### src/rtl/dht11_responder.sv
// DHT11 sensor-side responder: detects a host start pulse on the shared line,
// answers with the response preamble and a 40-bit frame ending in a checksum.
module dht11_responder #(
    parameter int T_START_MIN = 18000,
    parameter int T_WAIT      = 30,
    parameter int T_RESP      = 80,
    parameter int T_BIT_LOW   = 50,
    parameter int T_ZERO      = 26,
    parameter int T_ONE       = 70
) (
    input  logic       clk,
    input  logic       rst,
    input  logic       line_in,
    input  logic [7:0] hum_int,
    input  logic [7:0] hum_dec,
    input  logic [7:0] temp_int,
    input  logic [7:0] temp_dec,
    output logic       drive_low,
    output logic       busy,
    output logic       frame_done
);

    localparam int TSUM = T_START_MIN + T_WAIT + T_RESP + T_BIT_LOW + T_ZERO + T_ONE;
    localparam int CW   = $clog2(TSUM + 1);

    typedef enum logic [2:0] {
        S_IDLE, S_HOST_LOW, S_WAIT, S_RESP_LOW,
        S_RESP_HIGH, S_BIT_LOW, S_BIT_HIGH, S_END_LOW
    } state_t;

    state_t          state_q, state_d;
    logic            sync1_q, sync2_q;
    logic [CW-1:0]   cnt_q, cnt_d;
    logic [5:0]      bidx_q, bidx_d;
    logic [39:0]     shift_q, shift_d;
    logic            done_q, done_d;
    logic [CW-1:0]   lim;
    logic            phase_end;
    logic [7:0]      csum;
    logic            line_s;

    assign line_s    = sync2_q;
    assign csum      = hum_int + hum_dec + temp_int + temp_dec;
    assign phase_end = (cnt_q == lim - CW'(1));

    always_ff @(posedge clk or posedge rst) begin
        if (rst) begin
            sync1_q <= 1'b1;
            sync2_q <= 1'b1;
            state_q <= S_IDLE;
            cnt_q   <= '0;
            bidx_q  <= '0;
            shift_q <= '0;
            done_q  <= 1'b0;
        end else begin
            sync1_q <= line_in;
            sync2_q <= sync1_q;
            state_q <= state_d;
            cnt_q   <= cnt_d;
            bidx_q  <= bidx_d;
            shift_q <= shift_d;
            done_q  <= done_d;
        end
    end

    // Length of the current timed phase; the bit high phase depends on the MSB in flight.
    always_comb begin
        lim = CW'(1);
        case (state_q)
            S_WAIT:      lim = CW'(T_WAIT);
            S_RESP_LOW,
            S_RESP_HIGH: lim = CW'(T_RESP);
            S_BIT_LOW,
            S_END_LOW:   lim = CW'(T_BIT_LOW);
            S_BIT_HIGH:  lim = shift_q[39] ? CW'(T_ONE) : CW'(T_ZERO);
            default:     lim = CW'(1);
        endcase
    end

    always_comb begin
        state_d = state_q;
        cnt_d   = cnt_q;
        bidx_d  = bidx_q;
        shift_d = shift_q;
        done_d  = 1'b0;
        case (state_q)
            S_IDLE: begin
                if (!line_s) begin
                    state_d = S_HOST_LOW;
                    cnt_d   = '0;
                end
            end
            S_HOST_LOW: begin
                if (!line_s) begin
                    if (cnt_q != CW'(T_START_MIN)) cnt_d = cnt_q + CW'(1);
                end else begin
                    cnt_d   = '0;
                    state_d = (cnt_q == CW'(T_START_MIN)) ? S_WAIT : S_IDLE;
                end
            end
            default: begin
                // Timed phases: line_in is deliberately ignored here.
                if (!phase_end) begin
                    cnt_d = cnt_q + CW'(1);
                end else begin
                    cnt_d = '0;
                    case (state_q)
                        S_WAIT: begin
                            state_d = S_RESP_LOW;
                            shift_d = {hum_int, hum_dec, temp_int, temp_dec, csum};
                            bidx_d  = 6'd39;
                        end
                        S_RESP_LOW:  state_d = S_RESP_HIGH;
                        S_RESP_HIGH: state_d = S_BIT_LOW;
                        S_BIT_LOW:   state_d = S_BIT_HIGH;
                        S_BIT_HIGH: begin
                            if (bidx_q == 6'd0) begin
                                state_d = S_END_LOW;
                            end else begin
                                state_d = S_BIT_LOW;
                                bidx_d  = bidx_q - 6'd1;
                                shift_d = {shift_q[38:0], 1'b0};
                            end
                        end
                        S_END_LOW: begin
                            state_d = S_IDLE;
                            done_d  = 1'b1;
                        end
                        default: state_d = S_IDLE;
                    endcase
                end
            end
        endcase
    end

    always_comb begin
        drive_low  = (state_q == S_RESP_LOW) || (state_q == S_BIT_LOW) || (state_q == S_END_LOW);
        busy       = (state_q == S_RESP_LOW) || (state_q == S_RESP_HIGH) || (state_q == S_BIT_LOW)
                  || (state_q == S_BIT_HIGH) || (state_q == S_END_LOW);
        frame_done = done_q;
    end

endmodule

### config.mk
export PLATFORM = asap7
export DESIGN_NAME = dht11_responder
export DESIGN_NICKNAME = d
export VERILOG_FILES = /design/src/rtl/dht11_responder.sv
export SDC_FILE = /design/constraint.sdc
export NUM_CORES = 1
export LEC_CHECK = 0
export CAP_MARGIN = 20
export CORE_ASPECT_RATIO = 0.75
export CORE_MARGIN = 0.5
export CORE_UTILIZATION = 50
export CORNER = BC
export CTS_CLUSTER_DIAMETER = 50
export DETAILED_ROUTE_END_ITERATION = 10
export DONT_BUFFER_PORTS = 1
export HOLD_SLACK_MARGIN = 8.0
export PLACE_DENSITY = 0.76
export SYNTH_ARGS = -nofsm -noshare
export SYNTH_HDL_FRONTEND = slang
export SYNTH_SLANG_ARGS = --single-unit
### constraint.sdc
# times in ps, capacitances in fF
create_clock -name clk -period 280 [get_ports clk]
set_input_delay 28 -clock clk [delete_from_list [all_inputs] [get_ports clk]]
set_output_delay 28 -clock clk [all_outputs]
set_load 2 [all_outputs]
==> flow_metrics.py, run 1 <==
metrics = {
    "power": {
        "clkPwrFrac_pct": 34.2,
        "p_comb_share_pct": 37.3,
        "vdd_drop_max_mv": 3.78,
        "netSwitchingFraction_pct": 36.7,
        "p_leak_nw": 43.4,
        "power_density_nw_per_um2": 9710,
        "p_switching_w": 0.000274,
        "p_int_w": 0.000472,
        "p_seq_share_pct": 28.5,
    },
    "sta": {
        "maxSlewViolCount": 0,
        "clock_skew_ps": 4.55,
        "worst_pin_slew_ps": 147,
        "period_minus_slack_ps": 281,
        "post-route-period-util_pct": 100,
        "relSlewSlack_pct": 54.1,
        "hold_viol": 0,
        "fmax_mhz": 3560,
        "fin_tns_setup_ps": -1.66,
        "setup_viol": 2,
        "timing.final.ws_setup_ps": -1.20,
    },
    "drt": {
        "wl_per_cell_microns": 1.88,
        "first_iter_violations": 121,
        "dr.pass1.iters": 4,
        "drc_errors": 0,
        "drt_wl_total_mm": 1.27,
        "ant_nets": 0,
        "route.m4.wl_microns": 151,
        "vias_per_cell": 6.96,
        "m2Wirelength_microns": 472,
        "wl_m3_microns": 616,
        "via_count": 4695,
    },
    "floorplan": {
        "dieHeight_microns": 10.9,
        "rows": 36,
        "die_w_microns": 14.2,
        "core_area_sq_um": 128,
        "initial_core_util_pct": 51.2,
        "die_area_sq_um": 155,
        "pin_count": 38,
    },
    "placed_design": {
        "port_buffers": 0,
        "dpl_cell_area_sq_um": 70.3,
        "finalWeightedCongestion": 0.582,
        "post-place-ws_ps": -49.4,
        "place_hpwl_microns": 879,
    },
    "cts": {
        "cts_root_buf": "BUFx4",
        "cts_sinks": 67,
        "cts_tree": "built",
        "cts_buffers": 9,
        "insertion_delay_ps": 48,
        "clkSlewWorstSetupHoldPaths_ps": 19,
        "h-tree-depth": 3,
        "clock_tree.buffer_depth": 2,
    },
    "synth": {
        "ys_seq_area_share_pct": 38.8,
        "synth_ff_type": "DFFASRHQNx1",
        "synth-async-reset-ratio_pct": 100,
        "yosysTopAreaCellShare_pct": 38.8,
        "syn_area_sq_um": 65.5,
        "ys_warn_count": 1,
        "synthTopCellsByArea": "DFFASRHQNx1 39%, OA21x2 12%, NAND2x1 11%",
        "syn_inst": 461,
        "synth_largest_area_cell": "DFFASRHQNx1",
        "synth_cell_types": 41,
        "synth.avg_cell_area_sq_um": 0.142,
        "ys_seq_elements": 67,
    },
    "run_status": {
        "failed_checks": "negative setup slack",
        "status": "finished, violations left",
    },
    "final_layout": {
        "layout_commonest_cell": "NAND2x1",
        "final_layout_size_suffix_gt1_share_pct": 40.1,
        "num-fill-cells": 646,
        "mostFrequentLayoutCells": "81 x NAND2x1, 75 x OA21x2, 67 x DFFASRHQNx1, 67 x TIEHIx1, 61 x BUFx2",
        "nets": 647,
        "area_growth_pct": 17.2,
        "final_area_sq_um": 76.8,
        "diodes": 0,
    },
    "global_route": {
        "use_m4_pct": 3.39,
        "grt_max_degree": 43,
        "grt_pass1_vias": 4204,
        "grt_usage_pct": 10.1,
        "m3_usage_pct": 18.1,
        "grt-ovfl-total": 0,
        "grt_pass1_wl_mm": 2.02,
        "grtUsagem2_pct": 26.4,
        "grt_most_used_layer": "M2",
    },
    "setup_path": {
        "cp-end-kind": "flip-flop",
        "critPathMaxFanout": 42,
        "crit_type": "reg -> reg",
        "crit_required_ps": 315,
        "arrival_ps": 316,
        "startpoint_type": "flip-flop",
    },
    "worst_hold_path": {
        "hold_path_class": "in -> async",
    },
    "flow_run": {
        "max_cap_violations": 0,
    },
}
state kept, by name, summed over array words and instances, names as in the netlist:
| signal | count |
|---|---|
| state_q | 3 |
| bidx_q | 6 |
| shift_q | 40 |
| frame_done | 1 |
| cnt_q | 15 |
| line_s | 1 |
| sync1_q | 1 |
stage by stage:
stage / cells / hold slack (ps) / total power, W / utilization [%]
5_1_grt: 675 / 7.99 / 0.000768 / 60.0
4_1_cts: 659 / 8.02 / 0.000740 / 58.9
6_report: 675 / 8.29 / 0.000746 / 60.0
3_3_place_gp: 596 / 18.1 / 0.000470 / 54.9
2_1_floorplan: 527 / 18.0 / 0.000443 / -
3_5_place_dp: 596 / 18.1 / 0.000473 / 54.9
worst max-delay path: stages, from the launching register on:
cell and delay [ps]:
DFFASRHQNx1 44, BUFx6f 17, INVx3 11, OA211x2 36
OR3x1 22, AO22x2 25, OR4x2 40, BUFx12f 20
NAND2x1 17, OA21x2 18
power by group through the flow:
stage	clock [W]	sequential [W]	combinational (W)
after floorplan	0	0.000218	0.000225
final	0.000255	0.000213	0.000278
after detailed placement	0	0.000219	0.000254
after CTS	0.000256	0.000213	0.000271
after global routing	0.000266	0.000213	0.000288
after global placement	0	0.000219	0.000251
final timing paths:
check	startpoint	slack, ps	endpoint	cells after the start
worst max register to register	state_q[2]	-1	shift_q[25]	9
max in group asynchronous	rst	200	cnt_q[8]	3
worst min-delay path	rst	8	shift_q[30]	2
worst max-delay path	state_q[2]	-1	shift_q[25]	9
min in group clk	hum_dec[2]	8	shift_q[26]	3
worst min register to register	sync1_q	31	line_s	1
repair_timing:
item,in CTS,in global routing
setup buffers,2,1
pin swaps,1,2
hold buffers,45,15
gates resized for setup,0,4
endpoints found under the setup margin,25,29
hold endpoints to repair,70,15
cells by family after synthesis:
group | synth area share (%)
AND/OR/NAND/NOR | 23.2
buffers and inverters | 5.96
flip-flops | 38.8
adder cells (fa/ha/maj) | 4.96
XOR/XNOR | 6.90
AO/OA/AOI/OAI | 20.2
other | 0.0668
area by class of cell:
type	instances	area [sq um]	area share (%)
Clock buffer	11	1.17	1.52
Sequential cell	67	25.4	33.1
Tap cell	72	2.10	2.73
Clock inverter	5	0.437	0.569
Multi-Input combinational cell	333	36.2	47.1
Inverter	36	1.63	2.13
Tie cell	67	2.93	3.82
Timing Repair Buffer	84	6.94	9.04
cells in the mapped netlist (3+ instances only):
master / number
INVx1: 35
AND2x2: 16
BUFx3: 6
MAJx2: 3
BUFx2: 10
AOI21x1: 5
OR4x1: 12
OR3x1: 14
AO21x1: 11
AND3x1: 16
NOR2x1: 12
OR2x2: 6
BUFx4f: 4
OA21x2: 75
OA211x2: 6
XNOR2x2: 16
NAND2x1: 81
XOR2x2: 10
FAx1: 14
DFFASRHQNx1: 67
BUFx6f: 4
OAI21x1: 10
AND5x1: 3
metal layers:
| layer | part of all wire, % | up-vias |
|---|---|---|
| M2 | 37 | 2607 |
| M1 | - | 1724 |
| M6 | 0 | 0 |
| M4 | 12 | 49 |
| M3 | 48 | 315 |
| M7 | 0 | - |
| M5 | 2.5 | 0 |
(Power assumes the default switching activity.)
==> run 2, diff against run 1 <==
--- a/config.mk
+++ b/config.mk
@@ -10,7 +10,7 @@
 export CORE_MARGIN = 0.5
 export CORE_UTILIZATION = 50
 export CORNER = BC
-export CTS_CLUSTER_DIAMETER = 50
+export CTS_CLUSTER_DIAMETER = 25
 export DETAILED_ROUTE_END_ITERATION = 10
 export DONT_BUFFER_PORTS = 1
 export HOLD_SLACK_MARGIN = 8.0
==> constraint.sdc (replaced) <==
# times in ps, capacitances in fF
create_clock -name clk -period 240 [get_ports clk]
set_input_delay 24 -clock clk [delete_from_list [all_inputs] [get_ports clk]]
set_output_delay 24 -clock clk [all_outputs]
set_load 2 [all_outputs]
==> flow_metrics.py, run 2 (same netlist as run 1, synthesis figures left out) <==
metrics = {
    "sta": {
        "rsz0062_at_grt": "yes",
        "timing.final.ws_setup_ps": -30.9,
        "finalHoldWorstSlack_ps": 9.19,
        "worst_pin_slew_ps": 82.3,
        "post-route-period-util_pct": 113,
        "hold_viol": 0,
        "relSlewSlack_pct": 74.3,
        "setup_viol": 64,
        "clock_skew_ps": 4.29,
        "period_minus_slack_ps": 271,
        "fmax_mhz": 3690,
        "maxSlewViolCount": 0,
    },
    "final_layout": {
        "largest_reg_flops": 40,
        "area_growth_pct": 27.8,
        "diodes": 0,
        "final_cells": 738,
        "mostFrequentLayoutCells": "78 x NAND2x1, 76 x OA21x2, 70 x BUFx2, 67 x DFFASRHQNx1, 67 x TIEHIx1",
        "final_layout_size_suffix_gt1_share_pct": 46.8,
        "layout_commonest_cell": "NAND2x1",
        "nets": 710,
        "reg_top3": "shift_q (40), cnt_q (15), bidx_q (6)",
        "final_core_util_pct": 65.4,
        "registers.top_by_ff_count": "shift_q",
    },
    "placed_design": {
        "post-place-ws_ps": -72.7,
        "port_buffers": 0,
        "placed_cells": 635,
        "place_hpwl_microns": 911,
        "finalWeightedCongestion": 0.580,
    },
    "floorplan": {
        "dieHeight_microns": 10.9,
        "pin_count": 38,
        "die_w_microns": 14.2,
        "die_area_sq_um": 155,
        "core_area_sq_um": 128,
        "rows": 36,
        "initial_core_util_pct": 51.2,
    },
    "cts": {
        "clkSlewWorstSetupHoldPaths_ps": 21,
        "clock_tree.buffer_depth": 2,
        "h-tree-depth": 3,
        "cts_sinks": 67,
        "cts_tree": "built",
        "cts_root_buf": "BUFx4",
        "insertion_delay_ps": 48,
        "cts_buffers": 9,
    },
    "setup_path": {
        "crit_required_ps": 272,
        "arrival_ps": 303,
        "startpoint_type": "flip-flop",
        "cp-end-kind": "flip-flop",
        "critPathMaxFanout": 27,
        "crit_type": "reg -> reg",
    },
    "power": {
        "power_density_nw_per_um2": 11400,
        "p_leak_nw": 52.4,
        "vdd_drop_max_mv": 5.33,
    },
    "drt": {
        "ant_nets": 0,
        "vias_per_cell": 6.72,
        "first_iter_violations": 120,
        "via_count": 4956,
        "m2Wirelength_microns": 487,
        "drc_errors": 0,
        "wl_per_cell_microns": 1.81,
        "drt_wl_total_mm": 1.34,
        "route.m4.wl_microns": 154,
        "dr.pass1.iters": 4,
        "wl_m3_microns": 664,
    },
    "global_route": {
        "grt-ovfl-total": 0,
        "grt_max_degree": 34,
        "grt_pass1_vias": 4682,
        "grt_usage_pct": 11.0,
        "grt_pass1_wl_mm": 2.20,
    },
    "worst_hold_path": {
        "hold_path_class": "in -> async",
    },
    "run_status": {
        "failed_checks": "negative setup slack",
        "status": "finished, violations left",
    },
    "flow_run": {
        "max_cap_violations": 0,
    },
}
run 2: power breakdown:
part	internal, W	total (W)	switching (W)
Combinational	0.000212	0.000365	0.000153
Clock	0.000174	0.000343	0.000168
Sequential	0.000241	0.000246	0.00000473
run 2: metal layers:
layer  part of all wire [%]  vias up  GRT usage (%)
M7                        0        -              0
M6                        0        0              0
M5                      2.2        0           2.05
M4                       12       45           3.04
M3                       50      331           21.0
M2                       36     2730           28.3
M1                        -     1850              -
run 2: final timing paths:
kind,startpoint,end,slack [ps],depth (start not counted)
min reg2reg,sync1_q,line_s,31,1
min in group clk,temp_dec[0],shift_q[8],10,3
max,state_q[0],shift_q[30],-31,9
min,rst,shift_q[31],9,4
max in group asynchronous,rst,sync1_q,196,4
max reg2reg,state_q[0],shift_q[30],-31,9
run 2: cell type report:
class,count,area [sq um]
timing repair buffer,146,12.9
clock buffer,12,1.56
tap,72,2.10
fill,600,44.3
inverter,36,1.65
tie,67,2.93
sequential,67,25.4
multi-input combinational,334,36.9
clock inverter,4,0.350
run 2: critical path, cell delays in order, from the launching register on:
cell and delay [ps]:
DFFASRHQNx1 58, INVx2 14, BUFx6f 16, OR4x1 27, AO31x2 16, AO22x2 20
OR4x2 43, BUFx12f 21, NAND2x1 13, OA21x2 17
run 2: what timing repair did:
action / CTS / global route
gates cloned: 1 / 0
resized for setup: 9 / 7
hold endpoints to repair: 58 / 0
pin swaps: 19 / 5
setup buffers: 18 / 0
setup endpoints to repair: 65 / 65
hold buffers: 70 / 0
run 2: metrics by stage:
step	setup TNS [ps]	total power [W]	area [sq um]
after floorplan	-571	0.000521	69.0
after global placement	-1393	0.000566	74.3
after detailed placement	-1465	0.000569	74.3
after CTS	-1027	0.000950	83.5
after global routing	-1604	0.000981	83.7
final	-1336	0.000953	83.7
==> run 3, diff against run 2 <==
--- a/config.mk
+++ b/config.mk
@@ -8,13 +8,14 @@
 export CAP_MARGIN = 20
 export CORE_ASPECT_RATIO = 0.75
 export CORE_MARGIN = 0.5
-export CORE_UTILIZATION = 50
+export CORE_UTILIZATION = 25
 export CORNER = BC
 export CTS_CLUSTER_DIAMETER = 25
+export CTS_CLUSTER_SIZE = 25
 export DETAILED_ROUTE_END_ITERATION = 10
 export DONT_BUFFER_PORTS = 1
 export HOLD_SLACK_MARGIN = 8.0
-export PLACE_DENSITY = 0.76
+export PLACE_DENSITY = 0.48
 export SYNTH_ARGS = -nofsm -noshare
 export SYNTH_HDL_FRONTEND = slang
 export SYNTH_SLANG_ARGS = --single-unit
==> flow_metrics.py, run 3 (same netlist as run 1, synthesis figures left out) <==
metrics = {
    "run_status": {
        "status": "finished, violations left",
        "failed_checks": "negative setup slack",
    },
    "cts": {
        "cts_root_buf": "BUFx4",
        "cts_buffers": 9,
        "insertion_delay_ps": 48,
        "clkSlewWorstSetupHoldPaths_ps": 19,
        "clock_tree.buffer_depth": 2,
        "h-tree-depth": 3,
        "cts_tree": "built",
        "cts_sinks": 67,
    },
    "final_layout": {
        "largest_reg_flops": 40,
        "diodes": 0,
        "area_growth_pct": 29.7,
        "final_layout_size_suffix_gt1_share_pct": 47.2,
        "reg_top3": "shift_q (40), cnt_q (15), bidx_q (6)",
        "nets": 716,
        "final_cells": 774,
        "registers.top_by_ff_count": "shift_q",
        "num-fill-cells": 1252,
        "mostFrequentLayoutCells": "78 x NAND2x1, 76 x OA21x2, 73 x BUFx2, 67 x DFFASRHQNx1, 67 x TIEHIx1",
        "layout_commonest_cell": "NAND2x1",
    },
    "drt": {
        "ant_nets": 0,
        "drc_errors": 0,
        "first_iter_violations": 89,
        "wl_per_cell_microns": 1.89,
        "via_count": 4911,
        "dr.pass1.iters": 4,
        "vias_per_cell": 6.34,
        "drt_wl_total_mm": 1.47,
    },
    "power": {
        "p_switching_w": 0.000342,
        "p_int_w": 0.000592,
        "clkPwrFrac_pct": 34.4,
        "p_leak_nw": 52.6,
        "power_density_nw_per_um2": 11000,
        "netSwitchingFraction_pct": 36.6,
        "p_comb_share_pct": 39.4,
        "vdd_drop_max_mv": 2.87,
        "p_seq_share_pct": 26.3,
    },
    "floorplan": {
        "dieHeight_microns": 15.0,
        "pin_count": 38,
        "die_w_microns": 19.7,
        "initial_core_util_pct": 25.5,
        "die_area_sq_um": 296,
        "core_area_sq_um": 257,
        "rows": 51,
    },
    "global_route": {
        "grt_usage_pct": 6.21,
        "grt_max_degree": 30,
        "grt_pass1_vias": 4534,
        "grt-ovfl-total": 0,
        "grt_pass1_wl_mm": 2.32,
    },
    "sta": {
        "post-route-period-util_pct": 113,
        "period_minus_slack_ps": 271,
        "worst_pin_slew_ps": 76.2,
        "timing.final.ws_setup_ps": -31.4,
        "relSlewSlack_pct": 76.2,
        "fmax_mhz": 3680,
        "maxSlewViolCount": 0,
        "rsz0062_at_grt": "yes",
        "setup_viol": 65,
        "hold_viol": 0,
        "clock_skew_ps": 3.26,
    },
    "placed_design": {
        "port_buffers": 0,
        "finalWeightedCongestion": 0.588,
        "post-place-ws_ps": -69.9,
        "placed_cells": 670,
        "place_hpwl_mm": 1.02,
    },
    "setup_path": {
        "crit_family": "simple AND/OR/NAND/NOR gates",
        "cp_num_buf_inv": 2,
        "critPathSlowestCell": "DFFASRHQNx1",
        "max_stage_delay_ps": 60,
        "startpoint_type": "flip-flop",
        "crit_required_ps": 276,
        "critPathMaxFanout": 7,
        "cp-end-kind": "flip-flop",
        "arrival_ps": 307,
        "crit_type": "reg -> reg",
        "path_cells": "OR2x2, OA31x2, XNOR2x2, OR3x1, OR4x2, BUFx3, BUFx6f, NAND2x1, OA21x2",
    },
    "flow_run": {
        "max_cap_violations": 0,
    },
    "worst_hold_path": {
        "hold_path_class": "in -> reg",
    },
}
==> run 3: tightest hold or removal path, cell delays in order <==
cell     delay, ps
BUFx2           13
XOR2x2          17
OR3x1           12
OAI21x1          5
==> run 3: timing repair <==
action	CTS	global route
hold endpoints to repair	74	0
pin swaps	8	8
resized for setup	9	10
endpoints found under the setup margin	64	65
setup buffers	6	4
hold buffers	73	0
cloned	3	2
==> run 3: final timing paths <==
kind                             start           to  slack (ps)  cells past startpoint
max in group asynchronous          rst       line_s         179                      5
min in group asynchronous          rst   shift_q[4]          18                      5
min reg2reg                    sync1_q       line_s          32                      1
max                         state_q[2]  shift_q[16]         -31                      9
min                        temp_dec[0]   shift_q[0]          11                      4
max reg2reg                 state_q[2]  shift_q[16]         -31                      9
==> run 3: power groups by stage <==
stage	Clock [W]	Combinational, W	Sequential, W
4_1_cts	0.000328	0.000368	0.000245
3_5_place_dp	0	0.000329	0.000253
5_1_grt	0.000343	0.000384	0.000245
3_3_place_gp	0	0.000329	0.000253
2_1_floorplan	0	0.000266	0.000255
6_report	0.000321	0.000368	0.000245
==> run 3: layer usage <==
layer | part of all wire (%) | global-route usage [%] | routed length (microns) | vias up
M3 | 45 | 11.2 | 659 | 204
M1 | - | - | - | 1863
M7 | 0 | 0 | 0 | -
M2 | 45 | 16.0 | 657 | 2795
M4 | 7.0 | 1.34 | 102 | 49
M5 | 3.1 | 2.03 | 46 | 0
M6 | 0 | 0 | 0 | 0
==> run 3: layout make-up <==
class	count	area [sq um]	area share [%]
sequential	67	25.4	29.9
clock inverter	6	0.787	0.927
tap	102	2.97	3.50
clock buffer	10	1.15	1.36
inverter	36	1.63	1.92
timing repair buffer	152	13.2	15.6
tie	67	2.93	3.45
multi-input combinational	334	36.9	43.4
==> run 3: metrics by stage <==
stage               hold slack [ps]  utilization (%)  setup TNS (ps)  instance area (sq um)  total power, W
finish                         11.3             33.1           -1523                   85.0        0.000934
global route                   9.68             33.1           -1945                   85.0        0.000972
CTS                            9.47             32.7           -1264                   84.0        0.000941
detailed placement             14.1             29.5           -1389                   75.6        0.000582
global placement               14.1             29.5           -1359                   75.6        0.000582
floorplan                      14.0                -            -571                   69.0        0.000521
